### src/rtl/cpu_types_pkg.sv
`default_nettype none
// ============================================================================
// Module      : cpu_types_pkg
// Description : Shared CPU types: RAM status codes, memory arbiter FSM states
//               and the arbiter's last-grant marker.
// Revision    : 1.0 - initial release
// ============================================================================
package cpu_types_pkg;

  // RAM status as reported by the memory on its ramstate lines
  typedef enum logic [1:0] {
    FREE   = 2'd0,
    BUSY   = 2'd1,
    ACCESS = 2'd2,
    ERROR  = 2'd3
  } ramstate_t;

  // Memory arbiter FSM states
  typedef enum logic [1:0] {
    IDLE = 2'd0,
    IACC = 2'd1,
    DACC = 2'd2
  } arb_state_t;

  // Which requester completed the most recent access
  typedef enum logic {
    INSTR = 1'b0,
    DATA  = 1'b1
  } grant_t;

  localparam int STAT_W = 32;

endpackage
`default_nettype wire

### src/rtl/memory_arbiter_stats.sv
`default_nettype none
// ============================================================================
// Module      : memory_arbiter_stats
// Description : Free-running hit and stall counters for memory_arbiter.
//               Present only when MEM_ARB_STATS_EN is defined.
// Revision    : 1.0 - initial release
// ============================================================================
module memory_arbiter_stats
  import cpu_types_pkg::*;
(
  input  logic              CLK,
  input  logic              RST,
  input  logic              ihit,
  input  logic              dhit,
  input  logic              active,
  output logic [STAT_W-1:0] icount,
  output logic [STAT_W-1:0] dcount,
  output logic [STAT_W-1:0] stallcount
);

  // Count completed accesses and cycles spent waiting with a request pending
  always_ff @(posedge CLK or posedge RST) begin
    if (RST) begin
      icount     <= '0;
      dcount     <= '0;
      stallcount <= '0;
    end else begin
      if (ihit) icount <= icount + 1'b1;
      if (dhit) dcount <= dcount + 1'b1;
      if (active && !ihit && !dhit) stallcount <= stallcount + 1'b1;
    end
  end

endmodule
`default_nettype wire

### src/rtl/memory_arbiter.sv
`default_nettype none
// ============================================================================
// Module      : memory_arbiter
// Description : Single-port RAM arbiter between instruction fetch and data
//               memory access. Serialises both requesters onto one RAM port,
//               alternating on contention, and returns one-cycle hit pulses
//               with registered load data.
//               Optional statistics counters: define MEM_ARB_STATS_EN.
// Revision    : 1.0 - initial release
// ============================================================================
module memory_arbiter
  import cpu_types_pkg::*;
#(
  parameter int ADDR_W = 32,
  parameter int DATA_W = 32
) (
  input  logic              CLK,
  input  logic              RST,
  input  logic              halt,
  input  logic              iREN,
  input  logic [ADDR_W-1:0] iaddr,
  output logic              ihit,
  output logic [DATA_W-1:0] iload,
  input  logic              dREN,
  input  logic              dWEN,
  input  logic [ADDR_W-1:0] daddr,
  input  logic [DATA_W-1:0] dstore,
  output logic              dhit,
  output logic [DATA_W-1:0] dload,
  output logic              ramREN,
  output logic              ramWEN,
  output logic [ADDR_W-1:0] ramaddr,
  output logic [DATA_W-1:0] ramstore,
  input  logic [DATA_W-1:0] ramload,
  input  logic [1:0]        ramstate
`ifdef MEM_ARB_STATS_EN
  ,
  output logic [STAT_W-1:0] icount,
  output logic [STAT_W-1:0] dcount,
  output logic [STAT_W-1:0] stallcount
`endif
);

  arb_state_t state;
  grant_t     last_grant;
  ramstate_t  ram_st;
  logic       dreq;
  logic       ireq;
  logic       pick_data;

  assign ram_st = ramstate_t'(ramstate);
  assign dreq   = dREN | dWEN;
  assign ireq   = iREN & ~halt;

  // On contention data goes first unless it won the previous access
  assign pick_data = dreq & (~ireq | (last_grant == INSTR));

  // Arbitration FSM; strobes, address and write data are registered at grant
  // and held until the RAM reports ACCESS or ERROR
  always_ff @(posedge CLK or posedge RST) begin
    if (RST) begin
      state      <= IDLE;
      last_grant <= INSTR;
      ihit       <= 1'b0;
      dhit       <= 1'b0;
      iload      <= '0;
      dload      <= '0;
      ramREN     <= 1'b0;
      ramWEN     <= 1'b0;
      ramaddr    <= '0;
      ramstore   <= '0;
    end else begin
      ihit <= 1'b0;
      dhit <= 1'b0;
      case (state)
        IDLE: begin
          if (pick_data) begin
            state   <= DACC;
            ramaddr <= daddr;
            if (dWEN) begin
              ramWEN   <= 1'b1;
              ramstore <= dstore;
            end else begin
              ramREN <= 1'b1;
            end
          end else if (ireq) begin
            state   <= IACC;
            ramaddr <= iaddr;
            ramREN  <= 1'b1;
          end
        end
        IACC: begin
          if (ram_st == ACCESS) begin
            iload      <= ramload;
            ihit       <= 1'b1;
            last_grant <= INSTR;
            ramREN     <= 1'b0;
            state      <= IDLE;
          end else if (ram_st == ERROR) begin
            // Abandon without a hit; a held request is simply re-arbitrated
            ramREN <= 1'b0;
            state  <= IDLE;
          end
        end
        DACC: begin
          if (ram_st == ACCESS) begin
            if (!ramWEN) dload <= ramload;
            dhit       <= 1'b1;
            last_grant <= DATA;
            ramREN     <= 1'b0;
            ramWEN     <= 1'b0;
            state      <= IDLE;
          end else if (ram_st == ERROR) begin
            ramREN <= 1'b0;
            ramWEN <= 1'b0;
            state  <= IDLE;
          end
        end
        default: begin
          ramREN <= 1'b0;
          ramWEN <= 1'b0;
          state  <= IDLE;
        end
      endcase
    end
  end

`ifdef MEM_ARB_STATS_EN
  memory_arbiter_stats u_stats (
    .CLK        (CLK),
    .RST        (RST),
    .ihit       (ihit),
    .dhit       (dhit),
    .active     (iREN | dREN | dWEN),
    .icount     (icount),
    .dcount     (dcount),
    .stallcount (stallcount)
  );
`endif

endmodule
`default_nettype wire

### config.mk
export PLATFORM = ihp-sg13g2
export DESIGN_NAME = memory_arbiter
export DESIGN_NICKNAME = d
export VERILOG_FILES = /design/src/rtl/cpu_types_pkg.sv /design/src/rtl/memory_arbiter_stats.sv /design/src/rtl/memory_arbiter.sv
export SDC_FILE = /design/constraint.sdc
export NUM_CORES = 1
export LEC_CHECK = 0
export ABC_CLOCK_PERIOD_IN_PS = 4100
export BUFFER_PORTS_ARGS = -buffer_cell sg13g2_buf_4
export CAP_MARGIN = 20
export CORE_MARGIN = 20
export CORE_UTILIZATION = 49
export CTS_BUF_LIST = sg13g2_buf_4
export CTS_CLUSTER_DIAMETER = 50
export DETAILED_ROUTE_END_ITERATION = 10
export HOLD_SLACK_MARGIN = 0.08
export MAX_ROUTING_LAYER = Metal4
export PLACE_DENSITY = 0.83
export SLEW_MARGIN = 15
export SYNTH_ARGS = -nofsm -noshare
export SYNTH_HDL_FRONTEND = slang
export SYNTH_SLANG_ARGS = --single-unit
### constraint.sdc
create_clock -name CLK -period 4.1 [get_ports CLK]
set_input_delay 0.615 -clock CLK [delete_from_list [all_inputs] [get_ports CLK]]
set_output_delay 0.615 -clock CLK [all_outputs]
set_load 0.01 [all_outputs]
# ---- Word-level counts from Yosys, hierarchy flattened
# Cells that the tools add are included.
dict set report totals {
  elab_cells 65
  out_inout_bits 132
  register_bits 135
  inputBits 136
}
dict set report classes {
  mux 22
  n_reduce_logical 12
  bitwise 9
  n_eq_ne 12
}
# cell n
set ops {}
lappend ops {{32-bit 2-to-1 mux} 2}
lappend ops {{1-bit 2-to-1 mux} 12}
lappend ops {{3-bit AND reduction} 4}
lappend ops {{3-bit inequality test, second input constant} 3}
lappend ops {{2-bit 2-to-1 mux} 4}
lappend ops {{2-bit inequality test, second input constant} 4}
lappend ops {{2-bit equality test, second input constant} 3}
lappend ops {{2-bit AND reduction} 3}
lappend ops {{1-bit NOT} 5}
lappend ops {{1-bit one-hot mux with 2 select lines} 2}
lappend ops {{2-bit one-hot mux with 2 select lines} 1}
lappend ops {{4-bit AND reduction} 1}
lappend ops {{2-bit nonzero test} 2}
lappend ops {{3-bit by 1-bit inequality test with 1-bit output, second input constant} 1}
lappend ops {{1-bit one-hot mux with 3 select lines} 1}
lappend ops {{1-bit bitwise AND} 2}
lappend ops {{2-bit by 1-bit equality test with 1-bit output, second input constant} 1}
lappend ops {{2-bit zero test} 1}
lappend ops {{1-bit bitwise OR} 2}
lappend ops {{2-bit OR reduction} 1}

# ---- Longest topological paths before layout
# Gate-level depths: netlist of the first run.
dict set report depth {
  depth_word 7
  mapped_depth 6
  depth_no_buf 4
}

# ---- Worst setup path after synthesis of the first run
# No wires, ideal clock.
dict set report synth_path {
  path_type {input to register}
  from {input port ramstate[0]}
  to {register iload[0]}
  required_ps 3978
  n_path_buf 1
  cell_stages 4
  t_arrival_ps 1289
  setup_slack_ps 2689
  setup_time_ps 122
  path_cell_list {nand2b_2 -> nor3_2 -> buf_8 -> mux2_1}
}
dict set report synth_via {
  elab_chain_cells 2
}
# element line_no
set synth_rtl {}
lappend synth_rtl {{start: declaration} memory_arbiter.sv:35} ;# input logic [1:0] ramstate
lappend synth_rtl {{2-bit equality test} memory_arbiter.sv:93} ;# if (ram_st == ACCESS) begin
lappend synth_rtl {{2-bit AND reduction (no source line)} --}
lappend synth_rtl {{end signal: assignment} memory_arbiter.sv:94} ;# iload <= ramload;
lappend synth_rtl {{end: declaration} memory_arbiter.sv:23} ;# output logic [DATA_W-1:0] iload,
# No other way between the ends.
# A chain may end at the register's enable or synchronous reset.

# ---- Final worst setup path of the first run
dict set report layout_path {
  from {input port ramstate[0]}
  to {register dload[31]}
}
dict set report layout_via {
  elab_chain_cells 2
}
# element line_no
set layout_rtl {}
lappend layout_rtl {{2-bit equality test} memory_arbiter.sv:106} ;# if (ram_st == ACCESS) begin
lappend layout_rtl {{3-bit AND reduction (no source line)} --}
lappend layout_rtl {{end signal: assignment} memory_arbiter.sv:107} ;# if (!ramWEN) dload <= ramload;
lappend layout_rtl {{end: declaration} memory_arbiter.sv:29} ;# output logic [DATA_W-1:0] dload,
# No other way between the ends.

==> results.py, run 1 <==
metrics = {
    "status": {
        "status": "finished with violations",
        "violations": "fanout limit",
    },
    "routing": {
        "metal2_length_um": 12700,
        "via_per_inst": 5.63,
        "wire_per_inst_um": 32.9,
        "post-route-drc-count": 0,
        "routed.top_layer": "Metal4",
        "route.metal3.wl_um": 12300,
        "first_pass_iters": 4,
        "routed_wl_um": 25200,
        "dr_wl_metal4_um": 190,
        "drt_iter0_markers": 194,
        "dr_total_vias": 4307,
        "antenna_left": 0,
    },
    "floorplan": {
        "row_count": 37,
        "die_w_um": 183,
        "core_um2": 19900,
        "die_area_um2": 33500,
        "die_h_um": 183,
        "io_pins": 268,
        "n_tap_cell": 0,
        "initial_utilization_pct": 50.3,
    },
    "critical_path": {
        "crit_slowest_cell": "buf_1",
        "start_kind": "input port",
        "rr_worst_depth": 7,
        "path_class": "input port to register",
        "crit_path_cell_trace": "buf_4 -> nand2b_2 -> nor3_2 -> and2_1 -> buf_1 -> buf_1 -> buf_1 -> mux2_1",
        "cp.arrival_ps": 2000,
        "max_stage_delay_ps": 260,
        "crit_top_cell": "buf_1",
        "r2r_setup_slack_ps": 2410,
        "end_kind": "register",
        "r2r-end": "dload[31]",
        "crit_fanout": 8,
        "required_ps": 4350,
        "worstReg2RegStart": "state[1]",
    },
    "final_layout": {
        "areaGrowthSynthToFinish_pct": 46.8,
        "fin_util_pct": 73.8,
        "mostFrequentLayoutCells": "316 x buf_4, 135 x dfrbpq_1, 95 x mux2_1",
        "finalInstanceArea_um2": 14700,
        "nets": 896,
        "fin_cells": 765,
        "mostFrequentLayoutCell": "buf_4",
        "antenna_cells": 0,
        "drive_gt1_share_pct": 42.1,
    },
    "cts": {
        "clock_sinks": 135,
        "postCtsResizedCells": 0,
        "cts_root_buffer": "buf_4",
        "cts_max_path_buffers": 3,
        "htree_levels": 5,
        "hold_buffers": 0,
        "tritoncts": "built",
        "path_clk_slew_ps": 40,
        "postCtsSetupBuffers": 0,
        "cts_made_buffers": 49,
        "clk_latency_ps": 370,
    },
    "grt": {
        "grt_pass1_wl_um": 37100,
        "grtUsageTotal_pct": 13.9,
        "overflow": 0,
        "grt_max_degree": 17,
        "grt_antenna_before_repair": 0,
        "grt_pass1_vias": 4787,
    },
    "run": {
        "maxCapViolCount": 0,
    },
    "min_path": {
        "hold_path_end": "ramaddr[22]",
        "hold_start": "ramaddr[22]",
        "hp-class": "register to register",
        "holdPathStages": 2,
    },
    "timing": {
        "finalSetupViolations": 0,
        "min_period_ps": 1750,
        "drv_fanout": 1,
        "tns_ps": 0,
        "period_share_pct": 42.7,
        "rsz0062_at_grt": "false",
        "finalHoldViolCount": 0,
        "slew_violations": 0,
        "fin_ws_ps": 2350,
        "slew_headroom_pct": 85.0,
        "worstMarginPinSlew_ps": 376,
        "fmax_mhz": 571,
        "clock_skew_ps": 9.24,
    },
    "logic_synthesis": {
        "netlist_area_um2": 10000,
        "synth_cell_type_count": 22,
        "synth-seq-area-share_pct": 66.0,
        "syn_nets": 551,
        "ys_warn_count": 1,
        "synth.avg_cell_area_um2": 24.1,
        "synth-seq-cells": 135,
        "syn_inst": 415,
    },
    "placement": {
        "pre_cts_ws_ps": 1950,
        "placed_cells": 709,
        "gp_congestion": 0.798,
        "hpwl_um": 20800,
        "postPlaceCellArea_um2": 14000,
        "numPortBuffers": 267,
    },
    "power_and_ir_drop": {
        "p_leak_uw": 0.468,
        "peakVddDrop_mv": 2.61,
        "power.density_nw_per_um2": 355,
    },
}
cell usage after synthesis:
| cell | number | area (µm²) |
|---|---|---|
| dfrbpq_1 | 135 | 6610 |
| mux2_1 | 95 | 1720 |
| inv_1 | 37 | 201 |
| a22oi_1 | 34 | 369 |
| nand2_1 | 33 | 240 |
| a21oi_1 | 32 | 290 |
| buf_2 | 13 | 118 |
| buf_8 | 6 | 142 |
| buf_1 | 5 | 36.3 |
| nor2_1 | 4 | 29.0 |
| or2_1 | 4 | 36.3 |
| mux2_2 | 3 | 59.9 |
| and2_1 | 2 | 18.1 |
| nor2b_1 | 2 | 18.1 |
| nor3_2 | 2 | 32.7 |
| o21ai_1 | 2 | 18.1 |
| a21o_1 | 1 | 12.7 |
| buf_4 | 1 | 14.5 |
| nand2b_1 | 1 | 9.07 |
| nand2b_2 | 1 | 14.5 |
| nand3_1 | 1 | 9.07 |
| nand3b_1 | 1 | 12.7 |
metrics by stage:
stage               power, µW  hold slack, ps
floorplan                3450             289
global placement         4430             287
detailed placement       4480             297
CTS                      5260             304
global route             5460             318
finish                   5230             302
logic make-up (layout without fill, tap and decap cells):
family	count (synthesis)	in the layout	share of synthesized area, %
compound gates	69	69	6.89
buf+inv	62	412	5.11
flops	135	135	66.0
mux	98	98	17.8
simple gates	51	51	4.18
worst max-delay path, delay by kind of cell:
family        cells  cell delay [ps]
simple gates      3              410
buf+inv           4              760
mux               1              210
flip-flops by register name (all words and copies together), names as in the netlist:
name	cells
dload	32
ramstore	32
last_grant	1
dhit	1
state	2
ramREN	1
ramaddr	32
iload	32
ihit	1
ramWEN	1
area by class of cell:
class	instances	area, µm²
multi-input combinational	218	2890
timing repair buffer	319	4250
sequential	135	6610
clock inverter	7	38.1
clock buffer	49	711
inverter	37	201
fill	805	5230
power by group:
part	total (µW)	switching, µW	internal [µW]
sequential	2890	253	2640
clock	778	337	440
combinational	1560	599	961
how the worst max path moves through the flow:
stage,start,cells after the start,slack (ps),to
final,ramstate[0],8,2350,dload[31]
after global routing,state[1],7,2290,dload[2]
after CTS,ramstate[0],8,2350,dload[31]
after global placement,ramstate[0],8,2030,dload[31]
after detailed placement,ramstate[0],8,1950,dload[31]
after floorplan,RST,1,970,dhit
per-layer routing:
layer	up-vias	GRT usage (%)
Metal1	2230	-
Metal2	2020	23.4
Metal3	57	17.1
Metal4	0	0
Metal5	-	-
Power figures use the tool's default switching activity.
==> run 2: changes to the inputs <==
--- a/config.mk
+++ b/config.mk
@@ -5,17 +5,18 @@
 export SDC_FILE = /design/constraint.sdc
 export NUM_CORES = 1
 export LEC_CHECK = 0
-export ABC_CLOCK_PERIOD_IN_PS = 4100
+export ABC_AREA = 1
+export ABC_CLOCK_PERIOD_IN_PS = 1600
 export BUFFER_PORTS_ARGS = -buffer_cell sg13g2_buf_4
 export CAP_MARGIN = 20
 export CORE_MARGIN = 20
-export CORE_UTILIZATION = 49
+export CORE_UTILIZATION = 46
 export CTS_BUF_LIST = sg13g2_buf_4
 export CTS_CLUSTER_DIAMETER = 50
 export DETAILED_ROUTE_END_ITERATION = 10
 export HOLD_SLACK_MARGIN = 0.08
 export MAX_ROUTING_LAYER = Metal4
-export PLACE_DENSITY = 0.83
+export PLACE_DENSITY = 0.8
 export SLEW_MARGIN = 15
 export SYNTH_ARGS = -nofsm -noshare
 export SYNTH_HDL_FRONTEND = slang
==> constraint.sdc (replaced) <==
create_clock -name CLK -period 1.6 [get_ports CLK]
set_input_delay 0.24 -clock CLK [delete_from_list [all_inputs] [get_ports CLK]]
set_output_delay 0.24 -clock CLK [all_outputs]
set_load 0.01 [all_outputs]
==> results.py, run 2 <==
metrics = {
    "logic_synthesis": {
        "synth-seq-area-share_pct": 59.4,
        "netlist_area_um2": 11100,
        "synth-seq-cells": 135,
        "synth.avg_cell_area_um2": 16.1,
        "syn_inst": 690,
        "ys_warn_count": 1,
        "syn_nets": 826,
        "synth.area.top_cells": "dfrbpq_1 59%, nand2_1 13%, o21ai_1 7.9%",
        "synth_common_cells": "195 x nand2_1, 135 x dfrbpq_1, 134 x inv_1",
        "synth_cell_type_count": 21,
        "synth.most_common_cell": "nand2_1",
        "synth.largest_area_cell": "dfrbpq_1",
        "synth-main-ff-cell": "dfrbpq_1",
        "synth_top_area_share_pct": 59.4,
    },
    "status": {
        "violations": "fanout limit",
        "status": "finished with violations",
    },
    "final_layout": {
        "areaGrowthSynthToFinish_pct": 52.9,
        "mostFrequentLayoutCells": "317 x buf_4, 195 x nand2_1, 140 x inv_1",
        "drive_gt1_share_pct": 29.5,
        "antenna_cells": 0,
        "finalInstanceArea_um2": 17000,
        "fillCellCount": 990,
        "nets": 1269,
        "mostFrequentLayoutCell": "buf_4",
    },
    "cts": {
        "cts_max_path_buffers": 3,
        "cts_root_buffer": "buf_4",
        "postCtsSetupBuffers": 0,
        "cts_made_buffers": 49,
        "tritoncts": "built",
        "path_clk_slew_ps": 40,
        "htree_levels": 5,
        "clk_latency_ps": 390,
        "hold_buffers": 67,
        "clock_sinks": 135,
        "postCtsResizedCells": 0,
    },
    "floorplan": {
        "initial_utilization_pct": 47.5,
        "row_count": 40,
        "core_um2": 23400,
        "n_tap_cell": 0,
        "io_pins": 268,
        "die_h_um": 196,
        "die_w_um": 196,
        "die_area_um2": 38200,
    },
    "critical_path": {
        "end_kind": "register",
        "worstReg2RegStart": "state[1]",
        "r2r_setup_slack_ps": 390,
        "path_class": "input port to register",
        "cp-startpoint": "ramstate[1]",
        "required_ps": 1860,
        "start_kind": "input port",
        "r2r-end": "ramaddr[6]",
        "crit_fanout": 8,
        "cp.arrival_ps": 1470,
        "worstSetupEndpoint": "iload[31]",
        "rr_worst_depth": 7,
    },
    "timing": {
        "drv_fanout": 1,
        "rsz0062_at_grt": "false",
        "slew_violations": 0,
        "tns_ps": 0,
        "slew_headroom_pct": 90.9,
        "min_period_ps": 1210,
        "fmax_mhz": 825,
        "finalSetupViolations": 0,
        "period_share_pct": 75.7,
        "worstMarginPinSlew_ps": 227,
        "finalHoldViolCount": 0,
        "clock_skew_ps": 8.41,
    },
    "routing": {
        "drt_iter0_markers": 367,
        "via_per_inst": 5.27,
        "routed_wl_um": 30200,
        "dr_total_vias": 5992,
        "route.metal3.wl_um": 11600,
        "metal2_length_um": 17400,
        "dr_wl_metal4_um": 1200,
        "first_pass_iters": 4,
        "wire_per_inst_um": 26.5,
        "post-route-drc-count": 0,
        "antenna_left": 0,
    },
    "grt": {
        "grt_antenna_before_repair": 0,
        "grt_pass1_vias": 6167,
        "grt_pass1_wl_um": 45100,
        "grtUsageTotal_pct": 14.5,
        "overflow": 0,
        "grt_max_degree": 17,
    },
    "placement": {
        "gp_congestion": 0.757,
        "numPortBuffers": 267,
        "postPlaceCellArea_um2": 15000,
        "hpwl_um": 22300,
    },
    "run": {
        "maxCapViolCount": 0,
    },
    "min_path": {
        "hp-class": "input port to register",
    },
    "power_and_ir_drop": {
        "peakVddDrop_mv": 8.34,
        "power.density_nw_per_um2": 794,
        "p_leak_uw": 0.571,
    },
}
run 2: cell types whose count changed after synthesis, sizes merged, moves of 4 or more:
cell / previous run / this run
a21oi: 32 / 3
inv: 37 / 138
o21ai: 2 / 97
nand3: 1 / 66
or2: 4 / 0
a22oi: 34 / 1
buf: 25 / 39
nand2: 33 / 200
mux2: 98 / 0
run 2: cell families after synthesis:
family,share of synthesized area [%]
buf+inv,12.7
simple gates,19.5
compound gates,8.41
flops,59.4
run 2: how the worst min path moves through the flow:
stage	startpoint	to	slack, ps	cells past startpoint
final	iaddr[15]	ramaddr[15]	90	5
after global placement	ramREN	ramREN	280	2
after detailed placement	dload[16]	dload[16]	280	2
after CTS	RST	last_grant	80	2
after floorplan	ramREN	ramREN	290	2
after global routing	iaddr[6]	ramaddr[6]	80	5
run 2: where the power goes:
group          switching [µW]  total [µW]  internal [µW]
Sequential                580        7240           6660
Clock                     893        2020           1130
Combinational            2000        4230           2230
run 2: area by class of cell:
cell class / instances / area (µm²) / area share [%]
Multi-Input combinational cell: 378 / 3100 / 18.3
Inverter: 138 / 767 / 4.51
Clock buffer: 49 / 711 / 4.18
Clock inverter: 7 / 38.1 / 0.224
Timing Repair Buffer: 431 / 5770 / 33.9
Sequential cell: 135 / 6610 / 38.9
run 2: per-stage QoR:
step | utilization [%] | std cells | worst slack, ps | total power (µW) | hold slack, ps
after floorplan | - | 690 | 565 | 8980 | 287
after global placement | 64.1 | 1006 | 415 | 11200 | 277
after detailed placement | 64.1 | 1006 | 361 | 11400 | 284
after CTS | 71.9 | 1129 | 390 | 13500 | 80.9
after global routing | 72.5 | 1138 | 277 | 14200 | 80.9
final | 72.5 | 1138 | 388 | 13500 | 93.6
run 2: per-layer routing:
| layer | share of wire, % | GRT usage, % |
|---|---|---|
| Metal3 | 38 | 14.3 |
| Metal4 | 4.0 | 0.335 |
| Metal5 | 0 | - |
| Metal2 | 58 | 28.9 |
run 2: critical path, cell delays in order:
cell	delay, ps
dlygate4sd3_1	370
buf_4	90
nand2_1	40
nand2b_1	90
buf_1	200
buf_1	120
buf_1	170
nand2_1	100
o21ai_1	50
==> run 3: changes to the inputs <==
--- a/config.mk
+++ b/config.mk
@@ -6,17 +6,17 @@
 export NUM_CORES = 1
 export LEC_CHECK = 0
 export ABC_AREA = 1
-export ABC_CLOCK_PERIOD_IN_PS = 1600
+export ABC_CLOCK_PERIOD_IN_PS = 1200
 export BUFFER_PORTS_ARGS = -buffer_cell sg13g2_buf_4
 export CAP_MARGIN = 20
 export CORE_MARGIN = 20
-export CORE_UTILIZATION = 46
+export CORE_UTILIZATION = 51
 export CTS_BUF_LIST = sg13g2_buf_4
 export CTS_CLUSTER_DIAMETER = 50
 export DETAILED_ROUTE_END_ITERATION = 10
 export HOLD_SLACK_MARGIN = 0.08
 export MAX_ROUTING_LAYER = Metal4
-export PLACE_DENSITY = 0.8
+export PLACE_DENSITY = 0.84
 export SLEW_MARGIN = 15
 export SYNTH_ARGS = -nofsm -noshare
 export SYNTH_HDL_FRONTEND = slang
==> constraint.sdc (replaced) <==
create_clock -name CLK -period 1.2 [get_ports CLK]
set_input_delay 0.18 -clock CLK [delete_from_list [all_inputs] [get_ports CLK]]
set_output_delay 0.18 -clock CLK [all_outputs]
set_load 0.01 [all_outputs]
==> results.py, run 3 (same netlist as run 2, synthesis figures left out) <==
metrics = {
    "final_layout": {
        "mostFrequentLayoutCells": "328 x buf_4, 195 x nand2_1, 140 x inv_1",
        "areaGrowthSynthToFinish_pct": 58.7,
        "nets": 1300,
        "drive_gt1_share_pct": 30.8,
        "antenna_cells": 0,
        "fin_util_pct": 83.4,
        "mostFrequentLayoutCell": "buf_4",
    },
    "cts": {
        "cts_root_buffer": "buf_4",
        "path_clk_slew_ps": 40,
        "cts_made_buffers": 49,
        "htree_levels": 5,
        "clock_sinks": 135,
        "tritoncts": "built",
        "clk_latency_ps": 380,
        "cts_max_path_buffers": 3,
    },
    "routing": {
        "dr_total_vias": 6631,
        "routed_wl_um": 34600,
        "post-route-drc-count": 0,
        "drt_iter0_markers": 648,
        "wire_per_inst_um": 29.6,
        "first_pass_iters": 4,
        "via_per_inst": 5.67,
        "antenna_left": 0,
    },
    "grt": {
        "grt_antenna_before_repair": 0,
        "grt_pass1_wl_um": 51500,
        "grt_pass1_vias": 6556,
        "overflow": 0,
        "grtUsageTotal_pct": 18.1,
        "grt_max_degree": 17,
    },
    "floorplan": {
        "die_w_um": 188,
        "initial_utilization_pct": 52.6,
        "n_tap_cell": 0,
        "die_h_um": 188,
        "die_area_um2": 35200,
        "core_um2": 21200,
        "io_pins": 268,
        "row_count": 38,
    },
    "power_and_ir_drop": {
        "p_leak_uw": 0.417,
        "peakVddDrop_mv": 23.5,
        "power.density_nw_per_um2": 1040,
    },
    "status": {
        "violations": "fanout limit",
        "status": "finished with violations",
    },
    "timing": {
        "drv_fanout": 1,
        "rsz0062_at_grt": "false",
        "finalSetupViolations": 0,
        "period_share_pct": 94.8,
        "finalHoldViolCount": 0,
        "slew_headroom_pct": 90.5,
        "worstMarginPinSlew_ps": 238,
        "tns_ps": 0,
        "slew_violations": 0,
        "clock_skew_ps": 17.4,
        "fin_ws_ps": 62.5,
        "fmax_mhz": 879,
        "min_period_ps": 1140,
    },
    "placement": {
        "pre_cts_ws_ps": 64.4,
        "hpwl_um": 22600,
        "gp_congestion": 0.759,
        "numPortBuffers": 267,
    },
    "critical_path": {
        "start_kind": "register",
        "required_ps": 1440,
        "end_kind": "register",
        "cp.arrival_ps": 1370,
        "crit_fanout": 8,
        "r2r_setup_slack_ps": 60,
        "path_class": "register to register",
    },
    "run": {
        "maxCapViolCount": 0,
    },
    "min_path": {
        "hp-class": "input port to register",
    },
}
-- run 3: changes by cell type in the layout (fill, tap and decap cells not counted) --
cell / previous run / this run
buf_8: 0 / 3
dlygate4sd3_1: 76 / 107
buf_1: 82 / 58
buf_2: 5 / 15
buf_4: 317 / 328
-- run 3: path summary, 6_finish.rpt --
path / start / cells after the start / end
worst max-delay path: last_grant / 7 / ramstore[29]
worst min-delay path: iaddr[26] / 5 / ramaddr[26]
worst max register to register: last_grant / 7 / ramstore[29]
worst min register to register: dload[19] / 2 / dload[19]
max in group asynchronous: RST / 4 / ramstore[22]
min in group asynchronous: RST / 3 / iload[28]
-- run 3: critical path, stage by stage, from the launching register on --
cell and delay [ps]:
dfrbpq_1 220, nand3_1 100, buf_4 110, nand2_2 90
buf_4 140, buf_2 120, nand2_1 130, o21ai_1 80
-- run 3: layout make-up --
cell class                 count  area, µm²
timing repair buffer         462       6420
fill                         697       3510
sequential                   135       6610
inverter                     138        767
clock buffer                  49        711
multi-input combinational    378       3100
clock inverter                 7       38.1
-- run 3: what timing repair did --
action | CTS | global route
endpoints found under the setup margin | 0 | 20
gates resized for setup | 0 | 1
endpoints found under the hold margin | 130 | 1
setup buffers | 0 | 1
hold buffers | 106 | 1
-- run 3: where the power goes --
group / switching (µW) / internal, µW / total (µW)
combinational: 2840 / 3100 / 5940
clock: 1240 / 1510 / 2750
sequential: 844 / 8880 / 9720
-- run 3: per-stage QoR --
| stage | std cells | area (µm²) | total power, µW | hold slack (ps) |
|---|---|---|---|---|
| 6_report | 1169 | 17700 | 18400 | 90.8 |
| 5_1_grt | 1169 | 17700 | 19300 | 81.6 |
| 4_1_cts | 1167 | 17600 | 18100 | 81.9 |
| 3_5_place_dp | 1005 | 15100 | 15200 | 285 |
| 3_3_place_gp | 1005 | 15100 | 15000 | 280 |
| 2_1_floorplan | 690 | 11100 | 12000 | 248 |
-- run 3: metal layers --
layer   routed length, µm  part of all wire (%)  GRT usage, %  vias to the layer above
Metal1                  -                     -             -                     3172
Metal2              19600                    57          37.3                     3148
Metal3              12600                    37          16.5                      311
Metal4               2320                   6.7         0.895                        0
Metal5                  0                     0             -                        -
